## config.mk

```make
export PLATFORM = ihp-sg13g2
export DESIGN_NAME = fetch_unit
export DESIGN_NICKNAME = d
export VERILOG_FILES = /design/src/rtl/fetch_unit.sv
export SDC_FILE = /design/constraint.sdc
export NUM_CORES = 1
export LEC_CHECK = 0
export ABC_AREA = 1
export BUFFER_PORTS_ARGS = -buffer_cell sg13g2_buf_2
export CORE_MARGIN = 20
export CORE_UTILIZATION = 35
export CTS_CLUSTER_SIZE = 4
export DETAILED_ROUTE_END_ITERATION = 8
export PLACE_DENSITY = 0.52
export RECOVER_POWER = 50
export SYNTH_ARGS = -nofsm -noshare
export SYNTH_HDL_FRONTEND = slang
export SYNTH_SLANG_ARGS = --single-unit
export TNS_END_PERCENT = 10
```

## constraint.sdc

```tcl
create_clock -name clk -period 2.69 [get_ports clk]
set_input_delay 0.4035 -clock clk [delete_from_list [all_inputs] [get_ports clk]]
set_output_delay 0.4035 -clock clk [all_outputs]
set_load 0.03 [all_outputs]
```

## src/rtl/fetch_unit.sv

```systemverilog
// Instruction-fetch stage: owns the fetch PC, issues in-order requests to a
// synchronous-read instruction memory and presents (pc, instr) pairs to decode.
module fetch_unit #(
  parameter logic [31:0] RESET_PC = 32'h0000_0000
) (
  input  logic        clk,
  input  logic        rst,
  output logic        imem_req_valid,
  input  logic        imem_req_ready,
  output logic [31:0] imem_req_addr,
  input  logic        imem_resp_valid,
  input  logic [31:0] imem_resp_data,
  input  logic        redirect,
  input  logic [31:0] redirect_pc,
  input  logic        stall,
  output logic        if_valid,
  output logic [31:0] if_pc,
  output logic [31:0] if_instr
);

  typedef struct packed {
    logic [31:0] pc;
    logic [31:0] instr;
    logic        filled;
  } slot_t;

  slot_t       slots [2];
  logic [31:0] fetch_pc;
  logic        head;
  logic        tail;
  logic [1:0]  count;
  logic [1:0]  drop_cnt;

  logic        second;
  logic        head_unfilled;
  logic        second_unfilled;
  logic        pop;
  logic        alloc;
  logic        fill;
  logic        fill_idx;
  logic [2:0]  occupancy;
  logic [2:0]  unfilled;
  logic [2:0]  drop_sum;
  logic [2:0]  drop_next;

  always_comb begin
    // NOTE: every always_comb output gets a value on every path (here at the
    // top of the block) so no latch can be inferred.
    second          = ~head;
    head_unfilled   = (count != 2'd0) && !slots[head].filled;
    second_unfilled = (count == 2'd2) && !slots[second].filled;

    if_valid = (count != 2'd0) && slots[head].filled;
    if_pc    = if_valid ? slots[head].pc    : 32'h0;
    if_instr = if_valid ? slots[head].instr : 32'h0000_0000;

    // A redirect squashes the presented instruction, so it never pops.
    pop = if_valid && !stall && !redirect;

    // Slots plus responses still owed to us must leave room for one more.
    occupancy      = {1'b0, count} + {1'b0, drop_cnt};
    imem_req_valid = !rst && !redirect && (occupancy < (3'd2 + {2'b00, pop}));
    imem_req_addr  = fetch_pc;
    alloc          = imem_req_valid && imem_req_ready;

    // In-order returns: the oldest unfilled slot is the head if it is still
    // waiting, otherwise the slot behind it.
    fill     = imem_resp_valid && (drop_cnt == 2'd0) && !redirect && !rst;
    fill_idx = head_unfilled ? head : second;

    unfilled  = {2'b00, head_unfilled} + {2'b00, second_unfilled};
    drop_sum  = {1'b0, drop_cnt} + unfilled;
    drop_next = (imem_resp_valid && (drop_sum != 3'd0)) ? drop_sum - 3'd1 : drop_sum;
  end

  // NOTE: slot payload is deliberately not reset; a slot is only read once
  // count covers it, and allocation clears its filled bit first.
  always_ff @(posedge clk) begin
    if (alloc) begin
      slots[tail].pc     <= fetch_pc;
      slots[tail].instr  <= 32'h0000_0000;
      slots[tail].filled <= 1'b0;
    end
    if (fill) begin
      slots[fill_idx].instr  <= imem_resp_data;
      slots[fill_idx].filled <= 1'b1;
    end
  end

  always_ff @(posedge clk or posedge rst) begin
    if (rst) begin
      fetch_pc <= RESET_PC;
      head     <= 1'b0;
      tail     <= 1'b0;
      count    <= 2'd0;
      drop_cnt <= 2'd0;
    end else if (redirect) begin
      // Empty the buffer; every unfilled slot becomes a response to discard.
      head     <= tail;
      count    <= 2'd0;
      drop_cnt <= drop_next[1:0];
      fetch_pc <= {redirect_pc[31:2], 2'b00};
    end else begin
      if (alloc) begin
        tail     <= ~tail;
        fetch_pc <= fetch_pc + 32'd4;
      end
      if (pop) begin
        head <= ~head;
      end
      count <= count + {1'b0, alloc} - {1'b0, pop};
      if (imem_resp_valid && (drop_cnt != 2'd0)) begin
        drop_cnt <= drop_cnt - 2'd1;
      end
    end
  end

endmodule

```

## ihp-sg13g2_excerpts/config.mk

```make
# Some lines of ihp-sg13g2/config.mk
# A value set with ?= is a default, which the design's own settings replace.
export DONT_USE_CELLS += \
sg13g2_lgcp_1 \
sg13g2_sighold \
sg13g2_slgcp_1 \
sg13g2_dfrbp_2
export CORE_MARGIN ?= 17.5
export PLACE_DENSITY ?= 0.65
export MIN_ROUTING_LAYER    ?= Metal2
export MAX_ROUTING_LAYER    ?= Metal5
```

## ihp-sg13g2_excerpts/tech.lef

```lef
# Some lines of ihp-sg13g2/lef/sg13g2_tech.lef
LAYER Metal1
  TYPE ROUTING ;
  DIRECTION HORIZONTAL ;
  PITCH 0.42 ;
  WIDTH 0.16 ;
END Metal1
LAYER Metal2
  TYPE ROUTING ;
  DIRECTION VERTICAL ;
  PITCH 0.48 ;
  WIDTH 0.20 ;
END Metal2
LAYER Metal3
  TYPE ROUTING ;
  DIRECTION HORIZONTAL ;
  PITCH 0.42 ;
  WIDTH 0.20 ;
END Metal3
LAYER Metal4
  TYPE ROUTING ;
  DIRECTION VERTICAL ;
  PITCH 0.48 ;
  WIDTH 0.20 ;
END Metal4
LAYER Metal5
  TYPE ROUTING ;
  DIRECTION HORIZONTAL ;
  PITCH 0.42 ;
  WIDTH 0.20 ;
END Metal5
# Some lines of ihp-sg13g2/lef/sg13g2_stdcell.lef
SITE CoreSite
  CLASS CORE ;
  SIZE 0.48 BY 3.78 ;
END CoreSite
```

## ihp-sg13g2_excerpts/setRC.tcl

```tcl
# Some lines of ihp-sg13g2/setRC.tcl
# Resistance in kohm and capacitance in pF, per um of wire. Final timing uses extracted values instead.
set_layer_rc -layer Metal2 -resistance 2.53519E-03 -capacitance 1.69121E-04
set_layer_rc -layer Metal3 -resistance 1.54329E-03 -capacitance 1.82832E-04
set_layer_rc -layer Metal4 -resistance 6.31424E-04 -capacitance 1.66454E-04
set_layer_rc -layer Metal5 -resistance 6.84051E-04 -capacitance 8.57431E-05
set_wire_rc -signal -resistance 2.07259E-03 -capacitance 1.73072E-04
set_wire_rc -clock -resistance 2.48603E-03 -capacitance 1.44812E-04
```

## ihp-sg13g2_excerpts/cells.lib

```liberty
/* Excerpt of the cell library that the flow read, with its values unchanged. It holds, for a
   selection of cell families, the type with the most total area after synthesis of the first run.
   Some cells of the worst setup path after synthesis of the first run are included. Some of that
   path's arcs have their delay table, with only the index points near the path's slews and loads.
   Of an arc's conditions, only those that set its delay on the path are kept. Other cells,
   attributes and tables are omitted. */
/* ihp-sg13g2/lib/sg13g2_stdcell_typ_1p20V_25C.lib */
library (sg13g2_stdcell_typ_1p20V_25C) {
  delay_model : table_lookup;
  capacitive_load_unit (1,pf);
  leakage_power_unit : "1pW";
  time_unit : "1ns";
  voltage_unit : "1V";
  input_threshold_pct_fall : 50;
  input_threshold_pct_rise : 50;
  nom_temperature : 25;
  nom_voltage : 1.2;
  output_threshold_pct_fall : 50;
  output_threshold_pct_rise : 50;
  slew_lower_threshold_pct_fall : 20;
  slew_lower_threshold_pct_rise : 20;
  slew_upper_threshold_pct_fall : 80;
  slew_upper_threshold_pct_rise : 80;
  operating_conditions (sg13g2_stdcell_typ_1p20V_25C) {
    process : 1;
    temperature : 25;
    voltage : 1.2;
  }
  lu_table_template (TIMING_DELAY_7x7ds1) {
    variable_1 : input_net_transition;
    variable_2 : total_output_net_capacitance;
  }
  cell (sg13g2_a21oi_1) {
    area : 9.072;
    cell_leakage_power : 114.477;
    pin (Y) {
      direction : "output";
      function : "!((A1*A2)+B1)";
    }
    pin (A1) {
      direction : "input";
      capacitance : 0.00301392;
      rise_capacitance : 0.00298592;
      fall_capacitance : 0.00304192;
    }
    pin (A2) {
      direction : "input";
      capacitance : 0.00304949;
      rise_capacitance : 0.00309582;
      fall_capacitance : 0.00300316;
    }
    pin (B1) {
      direction : "input";
      capacitance : 0.00287829;
      rise_capacitance : 0.0029488;
      fall_capacitance : 0.00280779;
    }
  }
  cell (sg13g2_a221oi_1) {
    area : 14.5152;
    pin (Y) {
      direction : "output";
      function : "!((A1*A2)+(B1*B2)+C1)";
      timing () {
        related_pin : "C1";
        timing_sense : negative_unate;
        timing_type : combinational;
        when : "(!A1 * !A2 * B1 * !B2)";
        cell_rise (TIMING_DELAY_7x7ds1) {
          index_1 ("0.0966, 0.174");
          index_2 ("0.0234, 0.039, 0.0648");
          values ( \
            "0.26018, 0.37449, 0.563122", \
            "0.292247, 0.406441, 0.594483" \
          );
        }
      }
    }
    pin (A1) {
      direction : "input";
      capacitance : 0.00296655;
      rise_capacitance : 0.00294125;
      fall_capacitance : 0.00299185;
    }
    pin (A2) {
      direction : "input";
      capacitance : 0.00300247;
      rise_capacitance : 0.00305076;
      fall_capacitance : 0.00295419;
    }
    pin (B1) {
      direction : "input";
      capacitance : 0.00292453;
      rise_capacitance : 0.00291621;
      fall_capacitance : 0.00293285;
    }
    pin (B2) {
      direction : "input";
      capacitance : 0.00302059;
      rise_capacitance : 0.00308525;
      fall_capacitance : 0.00295594;
    }
    pin (C1) {
      direction : "input";
      capacitance : 0.0028559;
      rise_capacitance : 0.00293337;
      fall_capacitance : 0.00277843;
    }
  }
  cell (sg13g2_buf_1) {
    area : 7.2576;
    pin (X) {
      direction : "output";
      function : "A";
      timing () {
        related_pin : "A";
        timing_sense : positive_unate;
        timing_type : combinational;
        cell_fall (TIMING_DELAY_7x7ds1) {
          index_1 ("0.0186, 0.0966");
          index_2 ("0.001, 0.0234, 0.039");
          values ( \
            "0.0526983, 0.107891, 0.142774", \
            "0.0854813, 0.142136, 0.177085" \
          );
        }
      }
    }
    pin (A) {
      direction : "input";
      capacitance : 0.00226339;
      rise_capacitance : 0.00229273;
      fall_capacitance : 0.00223405;
    }
  }
  cell (sg13g2_dfrbpq_1) {
    area : 48.9888;
    cell_leakage_power : 510.516;
    pin (Q) {
      direction : "output";
      function : "IQ";
    }
    pin (CLK) {
      direction : "input";
      capacitance : 0.00276968;
      rise_capacitance : 0.00296935;
      fall_capacitance : 0.00253673;
    }
    pin (D) {
      direction : "input";
      capacitance : 0.00141962;
      rise_capacitance : 0.00140953;
      fall_capacitance : 0.00142972;
    }
    pin (RESET_B) {
      direction : "input";
      capacitance : 0.00508666;
      rise_capacitance : 0.00509659;
      fall_capacitance : 0.00507838;
    }
    ff (IQ,IQN) {
      clear : "RESET_B'";
      clocked_on : "CLK";
      next_state : "D";
    }
  }
  cell (sg13g2_inv_1) {
    area : 5.4432;
    pin (Y) {
      direction : "output";
      function : "!(A)";
      timing () {
        related_pin : "A";
        timing_sense : negative_unate;
        timing_type : combinational;
        cell_rise (TIMING_DELAY_7x7ds1) {
          index_1 ("0.0186, 0.0966, 0.174");
          index_2 ("0.001, 0.0234, 0.039, 0.0648, 0.108, 0.18, 0.3");
          values ( \
            "0.0205647, 0.0848969, 0.128137, 0.199515, 0.318905, 0.518173, 0.849492", \
            "0.0398334, 0.127379, 0.172342, 0.243951, 0.363448, 0.563548, 0.894211", \
            "0.0494593, 0.16103, 0.211237, 0.285953, 0.405855, 0.604919, 0.93662" \
          );
        }
      }
    }
    pin (A) {
      direction : "input";
      capacitance : 0.00286745;
      rise_capacitance : 0.0029192;
      fall_capacitance : 0.00281571;
    }
  }
  cell (sg13g2_nand2_1) {
    area : 7.2576;
    cell_leakage_power : 81.2456;
    pin (Y) {
      direction : "output";
      function : "!(A*B)";
      timing () {
        related_pin : "A";
        timing_sense : negative_unate;
        timing_type : combinational;
        cell_rise (TIMING_DELAY_7x7ds1) {
          index_1 ("0.0186, 0.0966");
          index_2 ("0.001, 0.0234, 0.039");
          values ( \
            "0.022718, 0.0868603, 0.130096", \
            "0.0437056, 0.129513, 0.174291" \
          );
        }
      }
    }
    pin (A) {
      direction : "input";
      capacitance : 0.00288593;
      rise_capacitance : 0.00292764;
      fall_capacitance : 0.00284422;
    }
    pin (B) {
      direction : "input";
      capacitance : 0.00297812;
      rise_capacitance : 0.00309603;
      fall_capacitance : 0.0028602;
    }
  }
  cell (sg13g2_nor2b_1) {
    area : 9.072;
    pin (Y) {
      direction : "output";
      function : "!(A+!B_N)";
      timing () {
        related_pin : "A";
        timing_sense : negative_unate;
        timing_type : combinational;
        cell_fall (TIMING_DELAY_7x7ds1) {
          index_1 ("0.0186, 0.0966, 0.174");
          index_2 ("0.001, 0.0234");
          values ( \
            "0.0218649, 0.0737125", \
            "0.0430792, 0.119788", \
            "0.0544813, 0.15415" \
          );
        }
      }
    }
    pin (A) {
      direction : "input";
      capacitance : 0.00292348;
      rise_capacitance : 0.00299738;
      fall_capacitance : 0.00284958;
    }
    pin (B_N) {
      direction : "input";
      capacitance : 0.00226593;
      rise_capacitance : 0.00229613;
      fall_capacitance : 0.00223574;
    }
  }
  cell (sg13g2_o21ai_1) {
    area : 9.072;
    cell_leakage_power : 126.64;
    pin (Y) {
      direction : "output";
      function : "!((A1+A2)*B1)";
      timing () {
        related_pin : "B1";
        timing_sense : negative_unate;
        timing_type : combinational;
        when : "(!A1 * A2)";
        cell_fall (TIMING_DELAY_7x7ds1) {
          index_1 ("0.0186, 0.0966, 0.174");
          index_2 ("0.001, 0.0234, 0.039");
          values ( \
            "0.0305325, 0.125421, 0.189685", \
            "0.0513187, 0.164905, 0.230136", \
            "0.0623565, 0.198658, 0.268314" \
          );
        }
      }
    }
    pin (A1) {
      direction : "input";
      capacitance : 0.00337155;
      rise_capacitance : 0.00346418;
      fall_capacitance : 0.00327892;
    }
    pin (A2) {
      direction : "input";
      capacitance : 0.0033406;
      rise_capacitance : 0.00352754;
      fall_capacitance : 0.00315366;
    }
    pin (B1) {
      direction : "input";
      capacitance : 0.00320963;
      rise_capacitance : 0.00329962;
      fall_capacitance : 0.00311964;
    }
  }
}
```

=== Cells and area after synthesis of the first run, for the excerpt's cell types ===
{| class="wikitable"
|+ Cells by type
! cell !! count !! area (µm²)
|-
| dfrbpq_1 || 162 || 7936.2
|-
| nand2_1 || 273 || 1981.3
|-
| o21ai_1 || 128 || 1161.2
|-
| a21oi_1 || 99 || 898.1
|-
| inv_1 || 87 || 473.6
|-
| buf_1 || 62 || 450.0
|-
| a221oi_1 || 2 || 29.0
|-
| nor2b_1 || 3 || 27.2
|-
| other types (17) || 137 || 1325.4
|-
| total || 953 || 14282.0
|}

=== Cell delays on the worst setup path before layout of the first run ===
OpenSTA, ideal clock, no wires.

* Path kind: input -> register
* Input arrival: 0.4035 ns

{| class="wikitable"
|+ Arc by arc
! cell !! arc !! transitions !! slew at the input (ns) !! load (pF) !! cell delay (ns)
|-
| inv_1 || A->Y || fall->rise || 0.0000 || 0.1866 || 0.5255
|-
| nand3_1 || C->Y || rise->fall || 0.7559 || 0.0028 || 0.1790
|-
| a221oi_1 || C1->Y || fall->rise || 0.1212 || 0.0329 || 0.3402
|-
| nand2_1 || A->Y || rise->fall || 0.4714 || 0.0026 || 0.1088
|-
| buf_2 || A->X || fall->fall || 0.0906 || 0.0286 || 0.1323
|-
| inv_1 || A->Y || fall->rise || 0.0570 || 0.0082 || 0.0545
|-
| nand2_1 || A->Y || rise->fall || 0.0481 || 0.0022 || 0.0443
|-
| buf_1 || A->X || fall->fall || 0.0313 || 0.0162 || 0.0957
|-
| inv_1 || A->Y || fall->rise || 0.0590 || 0.0065 || 0.0494
|-
| nor2b_1 || A->Y || rise->fall || 0.0421 || 0.0022 || 0.0315
|-
| buf_1 || A->X || fall->fall || 0.0228 || 0.0124 || 0.0826
|-
| buf_1 || A->X || fall->fall || 0.0477 || 0.0284 || 0.1320
|-
| nand2_1 || A->Y || fall->rise || 0.0950 || 0.0033 || 0.0520
|-
| o21ai_1 || B1->Y || rise->fall || 0.0396 || 0.0014 || 0.0381
|}

* Arrival: 2.2693 ns
* Data required time: 2.5662 ns
* Slack: 0.2969 ns

==> out/results.txt, run 1 <==
Slew headroom: 83.73%
Crit path to: slots[0][37]
Sequential element share of the synthesized area: 55.57%
CP startpoint: head
Initial DRC count: 235
Crit path cell chain: nand2_1, o21ai_1, nand2_1, nor3_1, inv_1, nor2_1, nand2_1, a221oi_1, nand2_1, buf_1, nor2_1, buf_1, buf_1, buf_1, nor2_1, a21oi_1
CTS Buf Count: 49
Slowest cell on crit path: dfrbpq_1
CP arrival: 2.64 ns
Antenna-violating nets left: 0
Post-Syn Area per Cell: 14.99 um2
Clk root buf: buf_8
Die X: 242.0 um
Area of the multi-input gates: 5365 um2
Global-route wire length before repair: 50.64 mm
WL final: 32.51 mm
FF+latch area: 7936 um2
Fillers: 2454
Setup ws final: 0.2849 ns
Internal: 6.687 mW
Final hold vios: 0
Yosys cell types: 25
Clock transition at path regs: 0.03 ns
WP depth: 16
Layout area overhead: 28.63%
Critical R2R Capture: slots[0][37]
CTS tree: built
R2r setup slk: 0.28 ns
Worst Max-Slew Pin Slew: 0.4079 ns
Synth top area cells: dfrbpq_1, nand2_1, o21ai_1
Final period utilization: 89.41%
Slowest stage delay, CP: 0.24 ns
Max-fanout violation count: 1
Max-cap violation count: 0
Clock sinks: 162
Static Leakage: 1408 nW
Clock Latency Late Sink: 0.37 ns
DRT Pass-1 Iters: 4
Hold-fix buffers, CTS: 0
Worst Hold Slack: 0.2287 ns
Maximum root-to-sink buffer count: 3
Number of vias per cell: 5.260
Pwr Density: 475.0 nW/um2
Synth warn: 1
ANT cells: 0
DR DRC count: 0
Fmax: 0.4158 GHz
Clk pwr share: 29.4%
Sw Ratio: 23.35%
Total track usage: 7.455%
Well Taps: 0
Sw power: 2.038 mW
I/O pin count: 168
HP Class: primary input to flip-flop
R2R Path Start: head
Vias in the first global route: 7646
Failing checks: fanout limit
Worst Path Buf+Inv: 5
Outcome: finished, violations left
Post-synth top area share: 55.57%
Initial antenna violation count: 0
Setup violations, final: 0
IO Port Bufs: 161
Cell area after layout: 18370 um2
Overflow left after global routing: 0
Post-Syn Instances: 953
Die Ht: 242.0 um
CP delay by family, top: simple AND/OR/NAND/NOR gates
Crit path launch type: flip-flop
WL/cell: 24.55 um
Final Max Tran Viols: 0
Total power: 8.726 mW
Combinational cell fraction of total power: 16.7%
Worst slack, placed: 0.2528 ns
Rows: 52
Ys flop type: dfrbpq_1
Total number of vias: 6964
Worst Path Required: 2.93 ns
VDD IR-drop max: 15.32 mV
Fraction of layout cells with a size suffix above 1: 15.18%
Reg2Reg Depth: 16
H-tree levels: 5
Placer Congestion: 0.5479
Unrepaired setup endpoints after global routing: yes
Critical path class: flip-flop to flip-flop
Setup TNS: 0 ns
Total of flip-flops plus latches after synthesis: 162
Sequential share of power: 53.9%
Final Net Count: 1394
Starting Density: 36.04%
Placed Area: 16880 um2
Worst Skew: 0.003926 ns
Area leader, netlist: dfrbpq_1
CP Max Fanout: 8
Synthesized area: 14280 um2
Total Die Area: 58570 um2
Crit path time final: 2.405 ns
Core area: 39630 um2
Detail Placement HPWL: 25.41 mm
CP endpoint kind: flip-flop
Pin count of the biggest net entering global routing: 17
==> kinds of logic after synthesis <==
family,Yosys count,share of synthesized area (%)
and+or+nand+nor,369,19.77
AOI/OAI and AO/OA,253,16.45
xor gates and xnor gates,13,1.321
DFF,162,55.57
buffers and inverters,154,6.797
other,2,0.1016
==> worst min-delay path by stage <==
stage	start	endpoint	slack, ns	cells past startpoint
finish	imem_resp_data[30]	slots[1][31]	0.23	3
global route	redirect_pc[10]	imem_req_addr[10]	0.20	3
CTS	imem_resp_data[30]	slots[0][31]	0.20	3
detailed placement	slots[0][26]	slots[0][26]	0.28	2
global placement	slots[1][49]	slots[1][49]	0.28	2
floorplan	slots[0][10]	slots[0][10]	0.27	2
==> state kept, by name (all words and copies together) (netlist names) <==
name and flops:
count 2, imem_req_addr 30, head 1, tail 1, slots 126, drop_cnt 2
==> cell usage in the layout (no fill, tap or decap) <==
cell and count:
buf_2 139, nand2_1 272, nor3_1 3, buf_8 33
nor2b_1 3, nand2b_1 5, nand3_1 25, inv_1 89
inv_2 2, nor4_1 2, a22oi_1 24, nor3_2 5
a221oi_1 2, nand2_2 4, dfrbpq_1 162, nor2_1 45
buf_16 16, nor2_2 1, or2_1 1, a21oi_1 99
buf_4 1, o21ai_1 128, buf_1 117, tiehi 126
nand4_1 3, xnor2_1 13, tielo 4
==> stage by stage <==
stage,util (%),instances
after floorplan,-,1081
after global placement,42.59,1271
after detailed placement,42.59,1271
after CTS,46.41,1322
after global routing,46.36,1324
final,46.36,1324
==> power groups by stage <==
stage / combinational, mW / clock, mW / sequential (mW)
after floorplan: 0.984 / 0 / 4.70
after global placement: 1.46 / 0 / 4.73
after detailed placement: 1.48 / 0 / 4.73
after CTS: 1.49 / 2.62 / 4.71
after global routing: 1.69 / 2.72 / 4.77
final: 1.46 / 2.57 / 4.70
==> tightest hold or removal path: cells and delay by family <==
family	cells	cell delay [ns]
buf+inv	2	0.10
compound gates	1	0.06
==> cells in the mapped netlist (all sizes together), types with 2 or more instances <==
master and instances:
nor2 46, a21oi 99, dfrbpq 162, xnor2 13
a22oi 24, nor3 8, nor2b 3, inv 89
nand3 25, nand2 276, nor4 2, buf 65
o21ai 128, nand4 3, nand2b 5, a221oi 2
==> layer usage <==
layer | wire length [um] | track usage [%] | vias to the layer above
Metal3 | 15600 | 12.99 | 21
Metal4 | 95 | 0 | 0
Metal1 | - | - | 3843
Metal5 | 0 | 0 | -
Metal2 | 16810 | 17.25 | 3100
==> layout make-up <==
class,instances,area share (%)
inverters,89,2.657
flip-flops and latches,162,43.20
clock inverters,2,0.05925
multi-input cells,635,29.20
clock buffers,49,8.187
tie cells,130,5.135
repair buffers,257,11.56
==> what timing repair did <==
item / 4_1_cts / 5_1_grt
endpoints found under the setup margin: 0 / 10
setup buffers: 0 / 2
gates resized for setup: 0 / 1
Power figures use the tool's default switching activity.
==> inputs of run 2 (changes only) <==
--- a/config.mk
+++ b/config.mk
@@ -7,10 +7,12 @@
 export LEC_CHECK = 0
 export ABC_AREA = 1
 export BUFFER_PORTS_ARGS = -buffer_cell sg13g2_buf_2
+export CORE_ASPECT_RATIO = 0.9
 export CORE_MARGIN = 20
 export CORE_UTILIZATION = 35
 export CTS_CLUSTER_SIZE = 4
 export DETAILED_ROUTE_END_ITERATION = 8
+export HOLD_SLACK_MARGIN = 0.03
 export PLACE_DENSITY = 0.52
 export RECOVER_POWER = 50
 export SYNTH_ARGS = -nofsm -noshare
==> out/results.txt, run 2 (synthesized netlist as in run 1, its figures left out) <==
Outcome: finished, violations left
Failing checks: fanout limit
Die Ht: 231.6 um
Metal3 WL post-DR: 14.99 mm
Worst Skew: 0.005139 ns
Final period utilization: 88.81%
HP Class: primary input to flip-flop
R2r setup slk: 0.30 ns
Initial antenna violation count: 0
Sw power: 2.043 mW
Die X: 252.9 um
Placer Congestion: 0.5456
CTS Buf Count: 49
Initial DRC count: 217
CP startpoint: slots[0][0]
Sw Ratio: 23.40%
Detail Placement HPWL: 25.44 mm
Slew headroom: 82.37%
Worst Max-Slew Pin Slew: 0.4420 ns
Vias in the first global route: 7284
Setup violations, final: 0
Total track usage: 7.277%
I/O pin count: 168
Placed Area: 16860 um2
CTS tree: built
Clock Latency Late Sink: 0.37 ns
Fmax: 0.4186 GHz
Unrepaired setup endpoints after global routing: yes
Maximum root-to-sink buffer count: 3
Largest register FFs: 126
Max-fanout violation count: 1
R2R Path Start: slots[0][0]
Crit path launch type: flip-flop
Static Leakage: 1387 nW
VDD IR-drop max: 9.484 mV
Clk pwr share: 29.5%
Overflow left after global routing: 0
Clock transition at path regs: 0.03 ns
Commonest non-fill, non-tap cell in the layout: nand2_1
WL final: 32.36 mm
Metal2 WL: 17.10 mm
Starting Density: 36.26%
Critical R2R Capture: slots[1][23]
Crit path time final: 2.389 ns
Fraction of layout cells with a size suffix above 1: 14.90%
Antenna-violating nets left: 0
DR DRC count: 0
ANT cells: 0
Final hold vios: 0
Final Net Count: 1392
Total number of vias: 6870
Combinational cell fraction of total power: 16.7%
Internal: 6.688 mW
Total Die Area: 58590 um2
Clk root buf: buf_8
CP arrival: 2.63 ns
Top reg by flops: slots
CP Max Fanout: 8
WL/cell: 24.48 um
Layout Cells excl Fill: 1322
Critical path class: flip-flop to flip-flop
Pwr Density: 475.9 nW/um2
Top sig layer: Metal4
Clock sinks: 162
Reg2Reg Depth: 17
Final Max Tran Viols: 0
Metal4 wire len: 273 um
Worst Path Required: 2.93 ns
Most frequent cells in the layout: nand2_1, dfrbpq_1, buf_2
Placed Instances: 1270
DRT Pass-1 Iters: 4
Max-cap violation count: 0
Global-route wire length before repair: 49.68 mm
Cell area after layout: 18350 um2
Sequential share of power: 53.8%
Pin count of the biggest net entering global routing: 17
CP endpoint kind: flip-flop
Core area: 39390 um2
Well Taps: 0
Number of vias per cell: 5.197
Rows: 49
H-tree levels: 5
Layout area overhead: 28.48%
Crit path to: slots[1][23]
IO Port Bufs: 161
==> run 2: cell types whose count changed in the layout (fill, tap and decap cells not counted), sizes merged <==
cell,before,now
buf,306,304
==> run 2: power by group through the flow <==
stage | clock network [mW] | logic [mW] | registers [mW]
after floorplan | 0 | 0.984 | 4.70
after global placement | 0 | 1.47 | 4.73
after detailed placement | 0 | 1.49 | 4.73
after CTS | 2.61 | 1.50 | 4.71
after global routing | 2.72 | 1.67 | 4.77
final | 2.57 | 1.46 | 4.70
==> run 2: per-layer routing <==
layer | global-route usage, % | vias up
Metal1 | - | 3829
Metal2 | 17.14 | 2997
Metal3 | 12.43 | 44
Metal4 | 0 | 0
Metal5 | 0 | -
==> run 2: worst min path at each step <==
stage	slack, ns	end	start	cells past startpoint
final	0.23	slots[1][24]	imem_resp_data[23]	3
after global routing	0.20	slots[0][30]	imem_resp_data[29]	3
after CTS	0.20	slots[0][8]	imem_resp_data[7]	3
after detailed placement	0.28	slots[1][5]	slots[1][5]	2
after global placement	0.28	slots[1][12]	slots[1][12]	2
after floorplan	0.27	slots[0][10]	slots[0][10]	2
==> run 2: worst max-delay path, stage by stage (launching register included) <==
cell and delay, ns:
dfrbpq_1 0.18, inv_1 0.05, o21ai_1 0.12, nand2_1 0.09
nor3_1 0.15, inv_1 0.11, nor2_1 0.12, nand2_1 0.07
a221oi_1 0.19, nand2_2 0.15, inv_2 0.13, nand2_1 0.19
inv_1 0.10, nor2b_1 0.17, buf_1 0.17, buf_1 0.17
nand2_1 0.06, o21ai_1 0.05
==> run 2: cell type report <==
type / instances / area (um2)
Sequential cell: 162 / 7936
Timing Repair Buffer: 255 / 2101
Tie cell: 130 / 943.5
Multi-Input combinational cell: 635 / 5365
Clock inverter: 2 / 10.89
Fill cell: 2489 / 21030
Inverter: 89 / 489.9
Clock buffer: 49 / 1504
==> run 2: timing repair <==
action	4_1_cts	5_1_grt
hold buffers	0	0
setup buffers	0	1
setup endpoints to repair	0	15
resized for setup	0	2
==> run 2: per-stage QoR <==
step	util, %	total power, mW	setup TNS [ns]	hold WS [ns]	setup WS, ns
2_1_floorplan	-	5.682	0	0.2680	0.2969
3_3_place_gp	42.82	6.195	0	0.2767	0.1250
3_5_place_dp	42.82	6.219	0	0.2810	0.07945
4_1_cts	46.67	8.816	0	0.1995	0.1355
5_1_grt	46.59	9.171	-0.02930	0.1972	-0.01466
6_report	46.59	8.733	0	0.2286	0.3010
==> inputs of run 3 (changes only) <==
--- a/config.mk
+++ b/config.mk
@@ -7,13 +7,15 @@
 export LEC_CHECK = 0
 export ABC_AREA = 1
 export BUFFER_PORTS_ARGS = -buffer_cell sg13g2_buf_2
+export CELL_PAD_IN_SITES_DETAIL_PLACEMENT = 1
+export CELL_PAD_IN_SITES_GLOBAL_PLACEMENT = 1
 export CORE_ASPECT_RATIO = 0.9
 export CORE_MARGIN = 20
 export CORE_UTILIZATION = 35
 export CTS_CLUSTER_SIZE = 4
 export DETAILED_ROUTE_END_ITERATION = 8
 export HOLD_SLACK_MARGIN = 0.03
-export PLACE_DENSITY = 0.52
+export PLACE_DENSITY = 0.65
 export RECOVER_POWER = 50
 export SYNTH_ARGS = -nofsm -noshare
 export SYNTH_HDL_FRONTEND = slang
==> out/results.txt, run 3 (synthesized netlist as in run 1, its figures left out) <==
Outcome: finished, violations left
Failing checks: fanout limit
GR Util Metal2: 18.67%
Final core utilization: 46.36%
Crit path launch type: flip-flop
Unrepaired setup endpoints after global routing: no
Worst Max-Slew Pin Slew: 0.3891 ns
Static Leakage: 1290 nW
Top reg by flops: slots
Pwr Density: 479.7 nW/um2
VDD IR-drop max: 13.21 mV
Rows: 49
Initial DRC count: 240
Final Net Count: 1390
Largest register FFs: 126
Setup TNS: 0 ns
Fmax: 0.4187 GHz
Final hold vios: 0
R2R Path Start: imem_req_addr[3]
H-tree levels: 5
Max-fanout violation count: 1
Placer Congestion: 0.5520
Area of the multi-input gates: 5369 um2
DR DRC count: 0
Setup violations, final: 0
Layout area overhead: 27.83%
Antenna-violating nets left: 0
Core area: 39390 um2
Maximum root-to-sink buffer count: 3
Well Taps: 0
Worst Hold Slack: 0.2215 ns
CP Max Fanout: 5
Crit path to: imem_req_addr[29]
IO Port Bufs: 161
DRT Pass-1 Iters: 4
Worst Path Buf+Inv: 1
CP arrival: 2.63 ns
Placed Area: 16850 um2
Total track usage: 7.752%
Critical path class: flip-flop to flip-flop
Starting Density: 36.26%
CTS tree: built
Reg2Reg Depth: 15
Clock Latency Late Sink: 0.37 ns
WL final: 34.16 mm
I/O pin count: 168
Clock sinks: 162
Busiest grt layer: Metal2
FF+latch area: 7936 um2
Most frequent cells in the layout: nand2_1, dfrbpq_1, buf_1
Slowest stage delay, CP: 0.26 ns
Setup ws final: 0.3014 ns
Slowest cell on crit path: dfrbpq_1
Hold-fix buffers, CTS: 0
Pin count of the biggest net entering global routing: 17
Slew headroom: 84.48%
Critical R2R Capture: imem_req_addr[29]
Clock transition at path regs: 0.03 ns
GR Layer Usage Metal4: 0%
Die X: 252.9 um
Commonest non-fill, non-tap cell in the layout: nand2_1
Most frequent CP cell: nor3_2
Total Die Area: 58590 um2
WP depth: 15
HP Class: primary input to flip-flop
Worst Path Required: 2.93 ns
Global-route wire length before repair: 52.93 mm
ANT cells: 0
Fillers: 2835
Metal3 GRT Util: 12.91%
Fraction of layout cells with a size suffix above 1: 11.82%
Initial antenna violation count: 0
Number of vias per cell: 5.285
Cell area after layout: 18260 um2
Vias in the first global route: 7826
Final period utilization: 88.80%
Worst Skew: 0.005351 ns
Clk root buf: buf_8
Worst slack, placed: 0.1171 ns
Final Max Tran Viols: 0
WL/cell: 25.88 um
Overflow left after global routing: 0
Crit path cell chain: nand2_2, nor3_2, nand4_1, buf_2, nor3_2, nand4_1, nor3_2, nand3_1, nor3_2, nand3_1, nor2_2, nand2_2, nor2_1, nor2_1, o21ai_1
CP endpoint kind: flip-flop
CP delay by family, top: simple AND/OR/NAND/NOR gates
CTS Buf Count: 49
R2r setup slk: 0.30 ns
Total number of vias: 6976
Detail Placement HPWL: 26.93 mm
CP startpoint: imem_req_addr[3]
Max-cap violation count: 0
Die Ht: 231.6 um
Crit path time final: 2.389 ns
## run 3: changes by cell type in the layout (fill, tap and decap cells not counted), sizes merged
cell,change
buf,-2
## run 3: how the worst min path moves through the flow
| stage | start | cells past startpoint | end |
|---|---|---|---|
| 2_1_floorplan | slots[0][10] | 2 | slots[0][10] |
| 6_report | imem_resp_data[9] | 3 | slots[0][10] |
| 4_1_cts | imem_resp_data[9] | 3 | slots[0][10] |
| 3_5_place_dp | slots[0][21] | 2 | slots[0][21] |
| 5_1_grt | redirect_pc[11] | 3 | imem_req_addr[11] |
| 3_3_place_gp | slots[1][21] | 2 | slots[1][21] |
## run 3: power breakdown
part | switching, mW | internal, mW
clock network | 0.812 | 1.76
logic | 0.967 | 0.504
registers | 0.304 | 4.41
## run 3: layout make-up
class | instances | share of cell area [%]
Timing Repair Buffer | 253 | 10.99
Tie cell | 130 | 5.167
Inverter | 89 | 2.673
Clock inverter | 2 | 0.05962
Sequential cell | 162 | 43.47
Multi-Input combinational cell | 635 | 29.40
Clock buffer | 49 | 8.238
## run 3: layer usage
layer,wire length [um],up-vias
Metal3,15560,20
Metal1,-,3826
Metal4,76,0
Metal5,0,-
Metal2,18530,3130
## run 3: worst reg2reg max path, stage delays in order (launching register included)
cell and delay (ns):
dfrbpq_1 0.26, nand2_2 0.10, nor3_2 0.13, nand4_1 0.13, buf_2 0.11, nor3_2 0.11
nand4_1 0.17, nor3_2 0.18, nand3_1 0.23, nor3_2 0.19, nand3_1 0.26, nor2_2 0.12
nand2_2 0.08, nor2_1 0.06, nor2_1 0.04, o21ai_1 0.08
## run 3: repair_timing
| item | 4_1_cts | 5_1_grt |
|---|---|---|
| gates resized for setup | 0 | 3 |
| setup endpoints to repair | 0 | 70 |
| setup buffers | 0 | 2 |
## run 3: through the flow
stage,instances,power [mW]
final,1320,8.759
after global routing,1320,9.198
after CTS,1318,8.849
after detailed placement,1267,6.253
after global placement,1267,6.190
after floorplan,1081,5.682
